`src/rtl/mdio_master.sv`:
```
// MDIO (clause 22) management master: shifts a latched 32-bit frame out on MDC/MDIO and captures read data.
// Optional 32-period preamble is built when the macro MDIO_PREAMBLE_EN is defined.
module mdio_master #(
    parameter int CLK_DIV = 2
) (
    input  logic        CLK,
    input  logic        RESET,
    input  logic        MDIO_START,
    input  logic [31:0] T_DATA,
    input  logic        MDIO_IN,
    output logic        MDC,
    output logic        MDIO_OUT,
    output logic        MDIO_OE,
    output logic [15:0] RD_DATA,
    output logic        DATA_RDY,
    output logic        BUSY
);

    typedef enum logic [1:0] {IDLE, PREAMBLE, FRAME, DONE} state_t;

    state_t      state, state_next;
    logic [7:0]  div_cnt;
    logic [4:0]  bit_cnt;
    logic [4:0]  bit_nxt;
    logic [31:0] frame;
    logic        is_read;
    logic [15:0] shift;
    logic        half_end;
    logic        period_end;
    logic        last_period;

    assign BUSY    = (state != IDLE);
    assign bit_nxt = bit_cnt + 5'd1;

    always_comb begin
        half_end    = (div_cnt == 8'(CLK_DIV - 1));
        period_end  = half_end && MDC;
        last_period = period_end && (bit_cnt == 5'd31);
        state_next  = state;
        case (state)
            IDLE: begin
                if (MDIO_START) begin
`ifdef MDIO_PREAMBLE_EN
                    state_next = PREAMBLE;
`else
                    state_next = FRAME;
`endif
                end
            end
`ifdef MDIO_PREAMBLE_EN
            PREAMBLE: if (last_period) state_next = FRAME;
`endif
            FRAME:    if (last_period) state_next = DONE;
            DONE:     state_next = IDLE;
            default:  state_next = IDLE;
        endcase
    end

    always_ff @(posedge CLK or posedge RESET) begin
        if (RESET) state <= IDLE;
        else       state <= state_next;
    end

    always_ff @(posedge CLK or posedge RESET) begin
        if (RESET) begin
            MDC      <= 1'b0;
            MDIO_OUT <= 1'b0;
            MDIO_OE  <= 1'b0;
            RD_DATA  <= 16'h0000;
            DATA_RDY <= 1'b0;
            div_cnt  <= 8'd0;
            bit_cnt  <= 5'd0;
            frame    <= 32'd0;
            is_read  <= 1'b0;
            shift    <= 16'd0;
        end else begin
            DATA_RDY <= 1'b0;
            case (state)
                IDLE: begin
                    MDC      <= 1'b0;
                    div_cnt  <= 8'd0;
                    bit_cnt  <= 5'd0;
                    MDIO_OUT <= 1'b0;
                    MDIO_OE  <= 1'b0;
                    if (MDIO_START) begin
                        frame   <= T_DATA;
                        is_read <= (T_DATA[29:28] == 2'b10);
                        MDIO_OE <= 1'b1;
`ifdef MDIO_PREAMBLE_EN
                        MDIO_OUT <= 1'b1;
`else
                        MDIO_OUT <= T_DATA[31];
`endif
                    end
                end
                DONE: begin
                    MDC      <= 1'b0;
                    MDIO_OUT <= 1'b0;
                    MDIO_OE  <= 1'b0;
                end
                default: begin
                    if (!half_end) begin
                        div_cnt <= div_cnt + 8'd1;
                    end else begin
                        div_cnt <= 8'd0;
                        MDC     <= ~MDC;
                        if (!MDC) begin
                            // MDC about to rise: sample the PHY's read data bits
                            if (state == FRAME && is_read && bit_cnt[4])
                                shift <= {shift[14:0], MDIO_IN};
                        end else begin
                            bit_cnt <= bit_nxt;
                            if (state == FRAME && bit_cnt == 5'd31) begin
                                MDIO_OUT <= 1'b0;
                                MDIO_OE  <= 1'b0;
                                DATA_RDY <= 1'b1;
                                if (is_read) RD_DATA <= shift;
                            end else if (state == FRAME && is_read && bit_nxt >= 5'd14) begin
                                MDIO_OUT <= 1'b0;
                                MDIO_OE  <= 1'b0;
`ifdef MDIO_PREAMBLE_EN
                            end else if (state == PREAMBLE && bit_cnt != 5'd31) begin
                                MDIO_OUT <= 1'b1;
                                MDIO_OE  <= 1'b1;
`endif
                            end else begin
                                // wraps to bit 0 when leaving the preamble
                                MDIO_OUT <= frame[5'd31 - bit_nxt];
                                MDIO_OE  <= 1'b1;
                            end
                        end
                    end
                end
            endcase
        end
    end

endmodule
```
`config.mk`:
```
export PLATFORM = ihp-sg13g2
export DESIGN_NAME = mdio_master
export DESIGN_NICKNAME = d
export VERILOG_FILES = /design/src/rtl/mdio_master.sv
export SDC_FILE = /design/constraint.sdc
export NUM_CORES = 1
export LEC_CHECK = 0
export BUFFER_PORTS_ARGS = -buffer_cell sg13g2_buf_2
export CAP_MARGIN = 20
export CORE_MARGIN = 22
export CORE_UTILIZATION = 55
export CTS_CLUSTER_SIZE = 5
export DETAILED_ROUTE_END_ITERATION = 7
export PLACE_DENSITY = 0.84
export SYNTH_ARGS = -nofsm -noshare
export SYNTH_HDL_FRONTEND = slang
export SYNTH_SLANG_ARGS = --single-unit
```
`constraint.sdc`:
```
create_clock -name CLK -period 2.4 [get_ports CLK]
set_input_delay 0 -clock CLK [delete_from_list [all_inputs] [get_ports CLK]]
set_output_delay 0 -clock CLK [all_outputs]
set_load 0.01 [all_outputs]
```
==> results of run 1 <==
[registers in the layout, indices dropped and copies added (netlist names)]
name and cells:
DATA_RDY 1, MDC 1, MDIO_OE 1, MDIO_OUT 1
RD_DATA 16, bit_cnt 5, div_cnt 8, frame 32
is_read 1, shift 16, state 2
[metal layers]
metal   vias up  part of all wire  global-route usage
Metal2     1277              0.56              0.1884
Metal4        2             0.023           0.0003791
Metal5        -           0.00016                   0
Metal3       84              0.42              0.1049
Metal1     1497                 -                   -
[power breakdown]
group	internal, W	total [W]	switching (W)
Sequential	0.00188	0.00188	0
Combinational	0.0000482	0.0000784	0.0000301
Clock	0.000517	0.000871	0.000354
[logic make-up after synthesis]
kind of cell,count (synthesis),synth area share
multiplexers,71,0.1926
AO/OA/AOI/OAI,48,0.07277
flip-flops,84,0.5833
buffers and inverters,34,0.03575
XOR/XNOR,2,0.004115
AND/OR/NAND/NOR,84,0.1114
[worst max-delay path: cells and delay by family, from the launching register on]
family / cells / cell delay, ps
and+or+nand+nor: 3 / 720
DFF: 1 / 240
buffers and inverters: 1 / 240
muxes: 1 / 230
[synth_stat cells (7+ instances only)]
library cell / number
sg13g2_inv_1: 16
sg13g2_nand3_1: 13
sg13g2_nand2_1: 13
sg13g2_and2_1: 7
sg13g2_mux2_1: 62
sg13g2_o21ai_1: 13
sg13g2_dfrbpq_1: 84
sg13g2_buf_1: 14
sg13g2_a21oi_1: 17
sg13g2_a221oi_1: 11
sg13g2_nor2_1: 15
[cell type report]
cell class | instances | share of cell area
flip-flops and latches | 84 | 0.4736
clock buffers | 17 | 0.04510
repair buffers | 125 | 0.1537
multi-input cells | 205 | 0.3093
inverters | 17 | 0.01086
clock inverters | 12 | 0.007517
[timing repair]
item / 4_1_cts / 5_1_grt
resized for setup: 0 / 0
setup buffers: 0 / 0
hold endpoints to repair: 38 / 0
hold buffers: 36 / 0
[worst min-delay path by stage]
| stage | startpoint | to | depth (start not counted) |
|---|---|---|---|
| 4_1_cts | T_DATA[5] | frame[5]$_DFFE_PP0P_ | 3 |
| 6_report | MDIO_IN | shift[0]$_DFFE_PP0P_ | 3 |
| 2_1_floorplan | MDIO_START | state[1]$_DFFE_PP0P_ | 2 |
| 3_3_place_gp | MDIO_START | state[1]$_DFFE_PP0P_ | 3 |
| 5_1_grt | T_DATA[26] | frame[26]$_DFFE_PP0P_ | 3 |
| 3_5_place_dp | MDIO_IN | shift[0]$_DFFE_PP0P_ | 2 |
[stage by stage]
step / hold slack [ps] / utilization
CTS: 195.0 / 0.7027
detailed placement: 191.2 / 0.6182
global route: 171.6 / 0.7027
finish: 216.0 / 0.7027
floorplan: 108.0 / -
global placement: 188.8 / 0.6182
==> out/qor.yml, run 1 <==
placed_design:
  gp_congestion: 0.5396
  port-buffer-count: 56
  detailedPlacementHpwl_um: 8975
  placement.cell_area_mm2: 0.007644
  placedCellCount: 395
  pre_cts_setup_slack_ps: 906.8
routing:
  route.vias.total: 2860
  drt_drc: 0
  post_drt_wl_per_cell_um: 26.70
  dr_wl_metal3_um: 5162
  drtAntennaViolNets: 0
  detail_route.wirelength.metal2_um: 6838
  first_iter_violations: 209
  route.detailed.vias_per_inst: 6.217
  wl_metal4_um: 280
  detailedRoute.firstPassIterationCount: 5
  totalWireLength_um: 12280
worst_setup_path:
  worst-endpoint-arrival_ps: 1740
  rr_worst_depth: 5
  timing.critical_path.slowest_stage_cell: "sg13g2_nand4_1"
  rr_endpoint: "RD_DATA[7]$_DFFE_PP0P_"
  cp.required_ps: 2620
  setup.reg_to_reg.worst_slack_ps: 870
  cp-endpoint: "RD_DATA[7]$_DFFE_PP0P_"
  timing.critical_path.to_type: "flip-flop"
  worst_setup_path_start_kind: "flip-flop"
  timing_worst_setup_path_type: "flip-flop to flip-flop"
  largest_fanout_of_any_net_on_the_critical_path: 8
  critical_path.cell_chain: "nor2b_1, nand4_1, nor3_2, buf_1, mux2_2"
  startpoint: "div_cnt[0]$_DFFE_PP0N_"
  critical_path.max_stage_delay_ps: 340
  crit-reg2reg-launch: "div_cnt[0]$_DFFE_PP0N_"
final_layout:
  mostFrequentLayoutCells: "sg13g2_dfrbpq_1, sg13g2_mux2_1, sg13g2_buf_2, sg13g2_dlygate4sd3_1, sg13g2_buf_1"
  regArea_mm2: 0.004115
  nets: 486
  layout.cells.most_common: "sg13g2_dfrbpq_1"
  num-fill-cells: 534
  postLayoutCellArea_mm2: 0.008689
  areaGrowthSynthToFinish_pct: 23.17
  n_antenna_cell: 0
  number_of_standard_cells_in_the_layout_taps_in_and_fillers_out: 460
  multi_input_area_mm2: 0.002687
  share_of_cells_above_drive_strength_1: 0.1826
synthesis:
  synth_warnings: 1
  number_of_distinct_library_cells_after_synthesis: 33
  post_synth.cell_area_avg_um2: 21.84
  synth.net_count: 359
  synth_seq_area_share: 0.5833
  mappedNetlistArea_mm2: 0.007054
  synth_top_cell_by_area: "sg13g2_dfrbpq_1"
  synth.top_cells.by_area: "sg13g2_dfrbpq_1, sg13g2_mux2_1, sg13g2_a221oi_1"
  synth_top_area_frac: 0.5833
  syn-instance-count: 323
  postSynthRegisterBits: 84
  synth_top_flop_cell: "sg13g2_dfrbpq_1"
floorplanning:
  floorplan.rows: 29
  dieHeight_um: 157.3
  pin_count: 57
  fp.dieW_um: 157.3
  initial_utilization: 0.5705
  design.die.area_mm2: 0.02473
  core-area_mm2: 0.01237
  total_number_of_tap_cells: 0
sta:
  timing_worst_slew_pin_value_ps: 325.8
  count_of_pins_over_their_slew_limit: 0
  slew-limit-headroom: 0.8701
  setup_violation_total_in_the_final_timing_report: 0
  fanout_violations: 1
  post-route-min-period_ps: 1528
  max_freq_mhz: 654.6
  min_period_over_period: 0.6366
  final_critical_path_setup_slack_ps: 872.3
  fin_setup_tns_ps: 0
  timing.final.hold_violations: 0
  fin_worst_skew_ps: 6.405
  grt_setup_unrepaired: "no"
clocking:
  clock_tree.htree_level_count: 4
  tritoncts.num_buffers: 17
  tritoncts_num_sinks: 84
  tritoncts_clock_tree: "done"
  clkTransAtPathRegs_ps: 30
  clock_path_buffers: 2
  cts_root_buffer: "sg13g2_buf_4"
  worstSkewPairLatency_ps: 340
global_routing:
  grt_remaining_overflow: 0
  gr-usage-all-layers: 0.07082
  grt_first_pass_wirelength_um: 19380
  first_global_vias: 2930
  grt_max_degree: 17
  antenna_found_initial: 0
run_status:
  outcome: "complete, but fails checks"
  violations_in_the_final_reports: "max-fanout violations"
hold_path:
  holdCritPathClass: "input port to flip-flop"
power_and_ir_drop:
  power_w: 0.002829
  cellPowerDensity_mw_per_mm2: 325.6
  power.ir.vdd_worst_uv: 4669
  leakage_nw: 293.9
run:
  cap_violations: 0
Note: power is estimated with default switching activity, not from simulation.
==> run 2, diff against run 1 <==
Settings changed: ABC_AREA set to 1, CORE_UTILIZATION 55 to 51, PLACE_DENSITY 0.84 to 0.82.
Clock period 2.4 ns to 1.26 ns, I/O delays scaled along.
==> out/qor.yml, run 2 <==
clocking:
  clkTransAtPathRegs_ps: 30
  tritoncts.num_buffers: 17
  clock_tree.htree_level_count: 4
  cts_root_buffer: "sg13g2_buf_4"
  tritoncts_clock_tree: "done"
  clock_path_buffers: 2
  tritoncts_num_sinks: 84
  worstSkewPairLatency_ps: 330
final_layout:
  max_reg_flops: 32
  multi_input_area_mm2: 0.002399
  layout.cells.most_common: "sg13g2_nand2_1"
  mostFrequentLayoutCells: "sg13g2_nand2_1, sg13g2_dfrbpq_1, sg13g2_buf_2, sg13g2_inv_1, sg13g2_buf_1"
  n_antenna_cell: 0
  areaGrowthSynthToFinish_pct: 29.60
  top_regs: "frame (32), RD_DATA (16), shift (16)"
  largest_register: "frame"
  num-fill-cells: 596
  nets: 595
  regArea_mm2: 0.004119
  share_of_cells_above_drive_strength_1: 0.1845
  number_of_standard_cells_in_the_layout_taps_in_and_fillers_out: 569
worst_setup_path:
  crit_path_frequent_cell: "sg13g2_nor2_2"
  worst_path_dominant_cell_family: "simple AND/OR/NAND/NOR gates"
  timing.critical_path.slowest_stage_cell: "sg13g2_dfrbpq_2"
  largest_fanout_of_any_net_on_the_critical_path: 6
  timing_worst_setup_path_type: "flip-flop to flip-flop"
  worst_setup_path_start_kind: "flip-flop"
  critical_path.cell_chain: "nand2_2, nor2_2, inv_2, nor2_2, nand3_1, nor2_2, nand2_2, buf_4, buf_2, o21ai_1"
  path_buf_inv: 3
  cp.required_ps: 1460
  worst-endpoint-arrival_ps: 1390
  critical_path.max_stage_delay_ps: 210
  timing.critical_path.to_type: "flip-flop"
routing:
  drt_drc: 0
  post_drt_wl_per_cell_um: 22.18
  first_iter_violations: 153
  detailedRoute.firstPassIterationCount: 4
  route.vias.total: 3139
  route.detailed.vias_per_inst: 5.517
  drtAntennaViolNets: 0
  totalWireLength_um: 12620
power_and_ir_drop:
  cellPowerDensity_mw_per_mm2: 620.0
  internal_power_w: 0.004739
  clock_power_share: 0.301
  swShare: 0.1400
  p_seq_frac: 0.662
  power.ir.vdd_worst_uv: 11370
  power.share.combinational: 0.037
  leakage_nw: 331.6
  net_switching_power_w: 0.0007719
floorplanning:
  floorplan.rows: 30
  total_number_of_tap_cells: 0
  fp.dieW_um: 160.0
  dieHeight_um: 160.0
  design.die.area_mm2: 0.02559
  pin_count: 57
  core-area_mm2: 0.01312
  initial_utilization: 0.5228
synthesis:
  mappedNetlistArea_mm2: 0.006858
  synth.top_cells.by_area: "sg13g2_dfrbpq_1, sg13g2_nand2_1, sg13g2_mux2_1"
  syn-instance-count: 396
  synth.most_common_cell: "sg13g2_nand2_1"
  synth.net_count: 432
  synth_warnings: 1
  synth_seq_area_share: 0.6000
  postSynthRegisterBits: 84
  synth_common_cells: "sg13g2_nand2_1, sg13g2_dfrbpq_1, sg13g2_inv_1"
  number_of_distinct_library_cells_after_synthesis: 21
  synth_top_flop_cell: "sg13g2_dfrbpq_1"
  synth_top_area_frac: 0.6000
  post_synth.cell_area_avg_um2: 17.32
  synth_top_cell_by_area: "sg13g2_dfrbpq_1"
global_routing:
  grt_remaining_overflow: 0
  grt_first_pass_wirelength_um: 20240
  antenna_found_initial: 0
  metal2_usage: 0.1841
  globalRoutemetal3Util: 0.1015
  gr-usage-all-layers: 0.06928
  first_global_vias: 3178
  grt_max_degree: 17
  grt.busiest_layer: "Metal2"
  grt_use_metal4: 0.001594
sta:
  timing_worst_slew_pin_value_ps: 252.8
  timing.final.hold_violations: 0
  fin_setup_tns_ps: 0
  max_freq_mhz: 838.5
  count_of_pins_over_their_slew_limit: 0
  fanout_violations: 1
  setup_violation_total_in_the_final_timing_report: 0
  fin_worst_skew_ps: 4.030
  final_critical_path_setup_slack_ps: 67.37
  slew-limit-headroom: 0.8992
  min_period_over_period: 0.9465
  grt_setup_unrepaired: "yes"
  post-route-min-period_ps: 1193
run_status:
  violations_in_the_final_reports: "max-fanout violations"
  outcome: "complete, but fails checks"
placed_design:
  detailedPlacementHpwl_um: 8956
  gp_congestion: 0.5220
  port-buffer-count: 56
  pre_cts_setup_slack_ps: -46.53
  placedCellCount: 489
hold_path:
  holdCritPathClass: "input port to flip-flop"
run:
  cap_violations: 0
==> run 2: changes by cell type in the layout (fill, tap and decap cells not counted), moves of 6 or more <==
cell,before,now
sg13g2_nand2_1,13,94
sg13g2_mux2_1,62,30
sg13g2_o21ai_1,13,43
sg13g2_inv_1,28,57
sg13g2_buf_1,33,48
sg13g2_a221oi_1,11,0
sg13g2_nand3_1,13,24
sg13g2_buf_2,56,66
sg13g2_nor2_1,15,25
sg13g2_and2_1,7,0
sg13g2_mux2_2,6,0
==> run 2: layout make-up <==
cell class                      count  share of cell area
Clock buffer                       17             0.04409
Multi-Input combinational cell    252              0.2699
Sequential cell                    84              0.4634
Inverter                           48             0.03001
Timing Repair Buffer              156              0.1853
Clock inverter                     12            0.007348
==> run 2: tightest hold or removal path: stages <==
cell,delay [ps]
sg13g2_dlygate4sd3_1,350
sg13g2_buf_2,80
sg13g2_o21ai_1,60
==> run 2: power groups by stage <==
stage                     Sequential [W]  Clock [W]  Combinational (W)
after CTS                        0.00365    0.00170           0.000199
after global routing             0.00365    0.00181           0.000221
after floorplan                  0.00368          0          0.0000663
final                            0.00365    0.00166           0.000203
after detailed placement         0.00368          0           0.000132
after global placement           0.00368          0           0.000128
==> run 2: repair_timing <==
| action | CTS | global route |
|---|---|---|
| pin swaps | 0 | 8 |
| hold endpoints to repair | 37 | 0 |
| setup buffers | 2 | 14 |
| gates cloned | 0 | 0 |
| hold buffers | 35 | 0 |
| gates resized for setup | 2 | 15 |
| setup endpoints to repair | 12 | 33 |
==> run 2: cells by family (layout without fill, tap and decap cells) <==
| kind of cell | count (synthesis) | count (layout) | share of synthesized area |
|---|---|---|---|
| simple gates | 162 | 162 | 0.1847 |
| flops | 84 | 84 | 0.6000 |
| buf+inv | 60 | 233 | 0.05423 |
| compound gates | 58 | 58 | 0.07751 |
| mux | 30 | 30 | 0.07937 |
| xor+xnor | 2 | 2 | 0.004233 |
==> run 2: final timing paths <==
path / from / endpoint / slack (ps) / depth (start not counted)
max: bit_cnt[0]$_DFFE_PP0P_ / RD_DATA[12]$_DFFE_PP0P_ / 70 / 10
min: T_DATA[28] / is_read$_DFFE_PP0P_ / 190 / 3
max reg2reg: bit_cnt[0]$_DFFE_PP0P_ / RD_DATA[12]$_DFFE_PP0P_ / 70 / 10
min reg2reg: RD_DATA[4]$_DFFE_PP0P_ / RD_DATA[4]$_DFFE_PP0P_ / 290 / 2
max in group asynchronous: RESET / frame[12]$_DFFE_PP0P_ / 370 / 6
min in group asynchronous: RESET / shift[6]$_DFFE_PP0P_ / 290 / 3
==> run 2: per-layer routing <==
layer | share of wire | vias up | wire length [µm]
Metal1 | - | 1690 | -
Metal3 | 0.39 | 107 | 4944
Metal2 | 0.56 | 1340 | 7079
Metal5 | 0.00024 | - | 3
Metal4 | 0.047 | 2 | 594
==> run 2: metrics by stage <==
stage               hold WS [ps]    util  instance area, µm²  total power (W)
floorplan                  81.33       -                6860         0.003744
global placement           160.2  0.5826                7642         0.003812
detailed placement         171.3  0.5831                7650         0.003817
CTS                        180.9  0.6629                8696         0.005551
global route               178.7  0.6776                8889         0.005677
finish                     188.0  0.6776                8889         0.005511
==> run 3, diff against run 2 <==
Settings changed: CAP_MARGIN 20 to 10, CELL_PAD_IN_SITES_DETAIL_PLACEMENT set to 1, CELL_PAD_IN_SITES_GLOBAL_PLACEMENT set to 2, CORE_UTILIZATION 51 to 34, CTS_CLUSTER_DIAMETER set to 80, PLACE_DENSITY 0.82 to 0.81.
==> out/qor.yml, run 3 (synthesis results as in run 2) <==
run_status:
  outcome: "complete, but fails checks"
  violations_in_the_final_reports: "max-fanout violations"
final_layout:
  multi_input_area_mm2: 0.002406
  num-fill-cells: 1329
  mostFrequentLayoutCells: "sg13g2_nand2_1, sg13g2_dfrbpq_1, sg13g2_buf_2, sg13g2_inv_1, sg13g2_o21ai_1"
  share_of_cells_above_drive_strength_1: 0.1914
  n_antenna_cell: 0
  areaGrowthSynthToFinish_pct: 33.52
  largest_register: "frame"
  nets: 585
  regArea_mm2: 0.004119
  layout.cells.most_common: "sg13g2_nand2_1"
  number_of_standard_cells_in_the_layout_taps_in_and_fillers_out: 559
  max_reg_flops: 32
  final_util: 0.4624
  top_regs: "frame (32), RD_DATA (16), shift (16)"
run:
  cap_violations: 0
worst_setup_path:
  largest_fanout_of_any_net_on_the_critical_path: 8
  timing.critical_path.to_type: "flip-flop"
  timing_worst_setup_path_type: "flip-flop to flip-flop"
  cp.required_ps: 1420
  worst-endpoint-arrival_ps: 1360
  worst_setup_path_start_kind: "flip-flop"
routing:
  totalWireLength_um: 13460
  first_iter_violations: 114
  route.vias.total: 3025
  post_drt_wl_per_cell_um: 24.08
  drtAntennaViolNets: 0
  route.detailed.vias_per_inst: 5.411
  drt_drc: 0
  detailedRoute.firstPassIterationCount: 4
floorplanning:
  total_number_of_tap_cells: 0
  core-area_mm2: 0.01980
  dieHeight_um: 186.0
  floorplan.rows: 37
  initial_utilization: 0.3463
  pin_count: 57
  fp.dieW_um: 186.0
  design.die.area_mm2: 0.03461
global_routing:
  first_global_vias: 3291
  grt_use_metal4: 0.001193
  antenna_found_initial: 0
  metal2_usage: 0.1444
  grt.busiest_layer: "Metal2"
  grt_first_pass_wirelength_um: 21200
  grt_max_degree: 17
  gr-usage-all-layers: 0.05423
  grt_remaining_overflow: 0
  globalRoutemetal3Util: 0.07931
placed_design:
  placedCellCount: 487
  pre_cts_setup_slack_ps: -20.77
  detailedPlacementHpwl_um: 10170
  port-buffer-count: 56
  gp_congestion: 0.4993
clocking:
  clock_path_buffers: 2
  worstSkewPairLatency_ps: 290
  tritoncts.num_buffers: 17
  clock_tree.htree_level_count: 4
  tritoncts_num_sinks: 84
  clkTransAtPathRegs_ps: 30
  cts_root_buffer: "sg13g2_buf_8"
  tritoncts_clock_tree: "done"
sta:
  count_of_pins_over_their_slew_limit: 0
  fin_setup_tns_ps: 0
  setup_violation_total_in_the_final_timing_report: 0
  fanout_violations: 1
  fin_worst_skew_ps: 7.053
  timing_worst_slew_pin_value_ps: 248.0
  post-route-min-period_ps: 1199
  max_freq_mhz: 833.8
  timing.final.hold_violations: 0
  fin_worst_hold_slack_ps: 236.1
  final_critical_path_setup_slack_ps: 60.70
  min_period_over_period: 0.9518
  slew-limit-headroom: 0.9011
hold_path:
  holdCritPathClass: "input port to flip-flop"
power_and_ir_drop:
  power.ir.vdd_worst_uv: 8480
  leakage_nw: 681.6
  cellPowerDensity_mw_per_mm2: 726.3
[run 3: cell types whose count changed in the layout (fill, tap and decap cells not counted), sizes merged]
| cell | delta |
|---|---|
| buf | -10 |
[run 3: timing repair]
action | in CTS | in global routing
hold buffers | 35 | 0
endpoints found under the hold margin | 38 | 0
pin swaps | 0 | 1
setup buffers | 0 | 8
setup endpoints to repair | 9 | 30
gates resized for setup | 2 | 14
[run 3: cell type report]
cell class | count | share of cell area
Sequential cell | 84 | 0.4498
Multi-Input combinational cell | 252 | 0.2627
Timing Repair Buffer | 146 | 0.1696
Clock buffer | 17 | 0.08183
Inverter | 48 | 0.02893
Clock inverter | 12 | 0.007133
[run 3: final timing paths]
path | from | endpoint | slack (ps) | cells after the start
worst max-delay path | bit_cnt[1]$_DFFE_PP0P_ | RD_DATA[2]$_DFFE_PP0P_ | 60 | 10
worst min-delay path | T_DATA[28] | is_read$_DFFE_PP0P_ | 240 | 3
worst max register to register | bit_cnt[1]$_DFFE_PP0P_ | RD_DATA[2]$_DFFE_PP0P_ | 60 | 10
worst min register to register | RD_DATA[8]$_DFFE_PP0P_ | RD_DATA[8]$_DFFE_PP0P_ | 290 | 2
max in group asynchronous | RESET | frame[28]$_DFFE_PP0P_ | 460 | 5
min in group asynchronous | RESET | RD_DATA[3]$_DFFE_PP0P_ | 340 | 3
[run 3: metrics by stage]
stage               total power (W)  area (µm²)
global route               0.006811        9157
detailed placement         0.003820        7631
floorplan                  0.003744        6860
finish                     0.006651        9157
CTS                        0.006699        9021
global placement           0.003817        7631
[run 3: worst max-delay path, stage by stage (launching register included)]
cell,delay (ps)
sg13g2_dfrbpq_2,220
sg13g2_nand2_2,70
sg13g2_nor2_2,60
sg13g2_inv_1,60
sg13g2_nor2_2,70
sg13g2_nand3_1,130
sg13g2_nor2_2,100
sg13g2_nand2_2,70
sg13g2_buf_4,90
sg13g2_buf_2,100
sg13g2_o21ai_1,100
[run 3: routing by layer]
layer	routed length (µm)	vias to the layer above
Metal1	-	1667
Metal2	7966	1336
Metal3	5404	22
Metal4	92	0
Metal5	0	-
[run 3: report_power, final]
part / total (W) / switching (W) / internal [W]
registers: 0.00365 / 0.0000191 / 0.00363
clock network: 0.00280 / 0.000870 / 0.00193
logic: 0.000201 / 0.0000755 / 0.000125
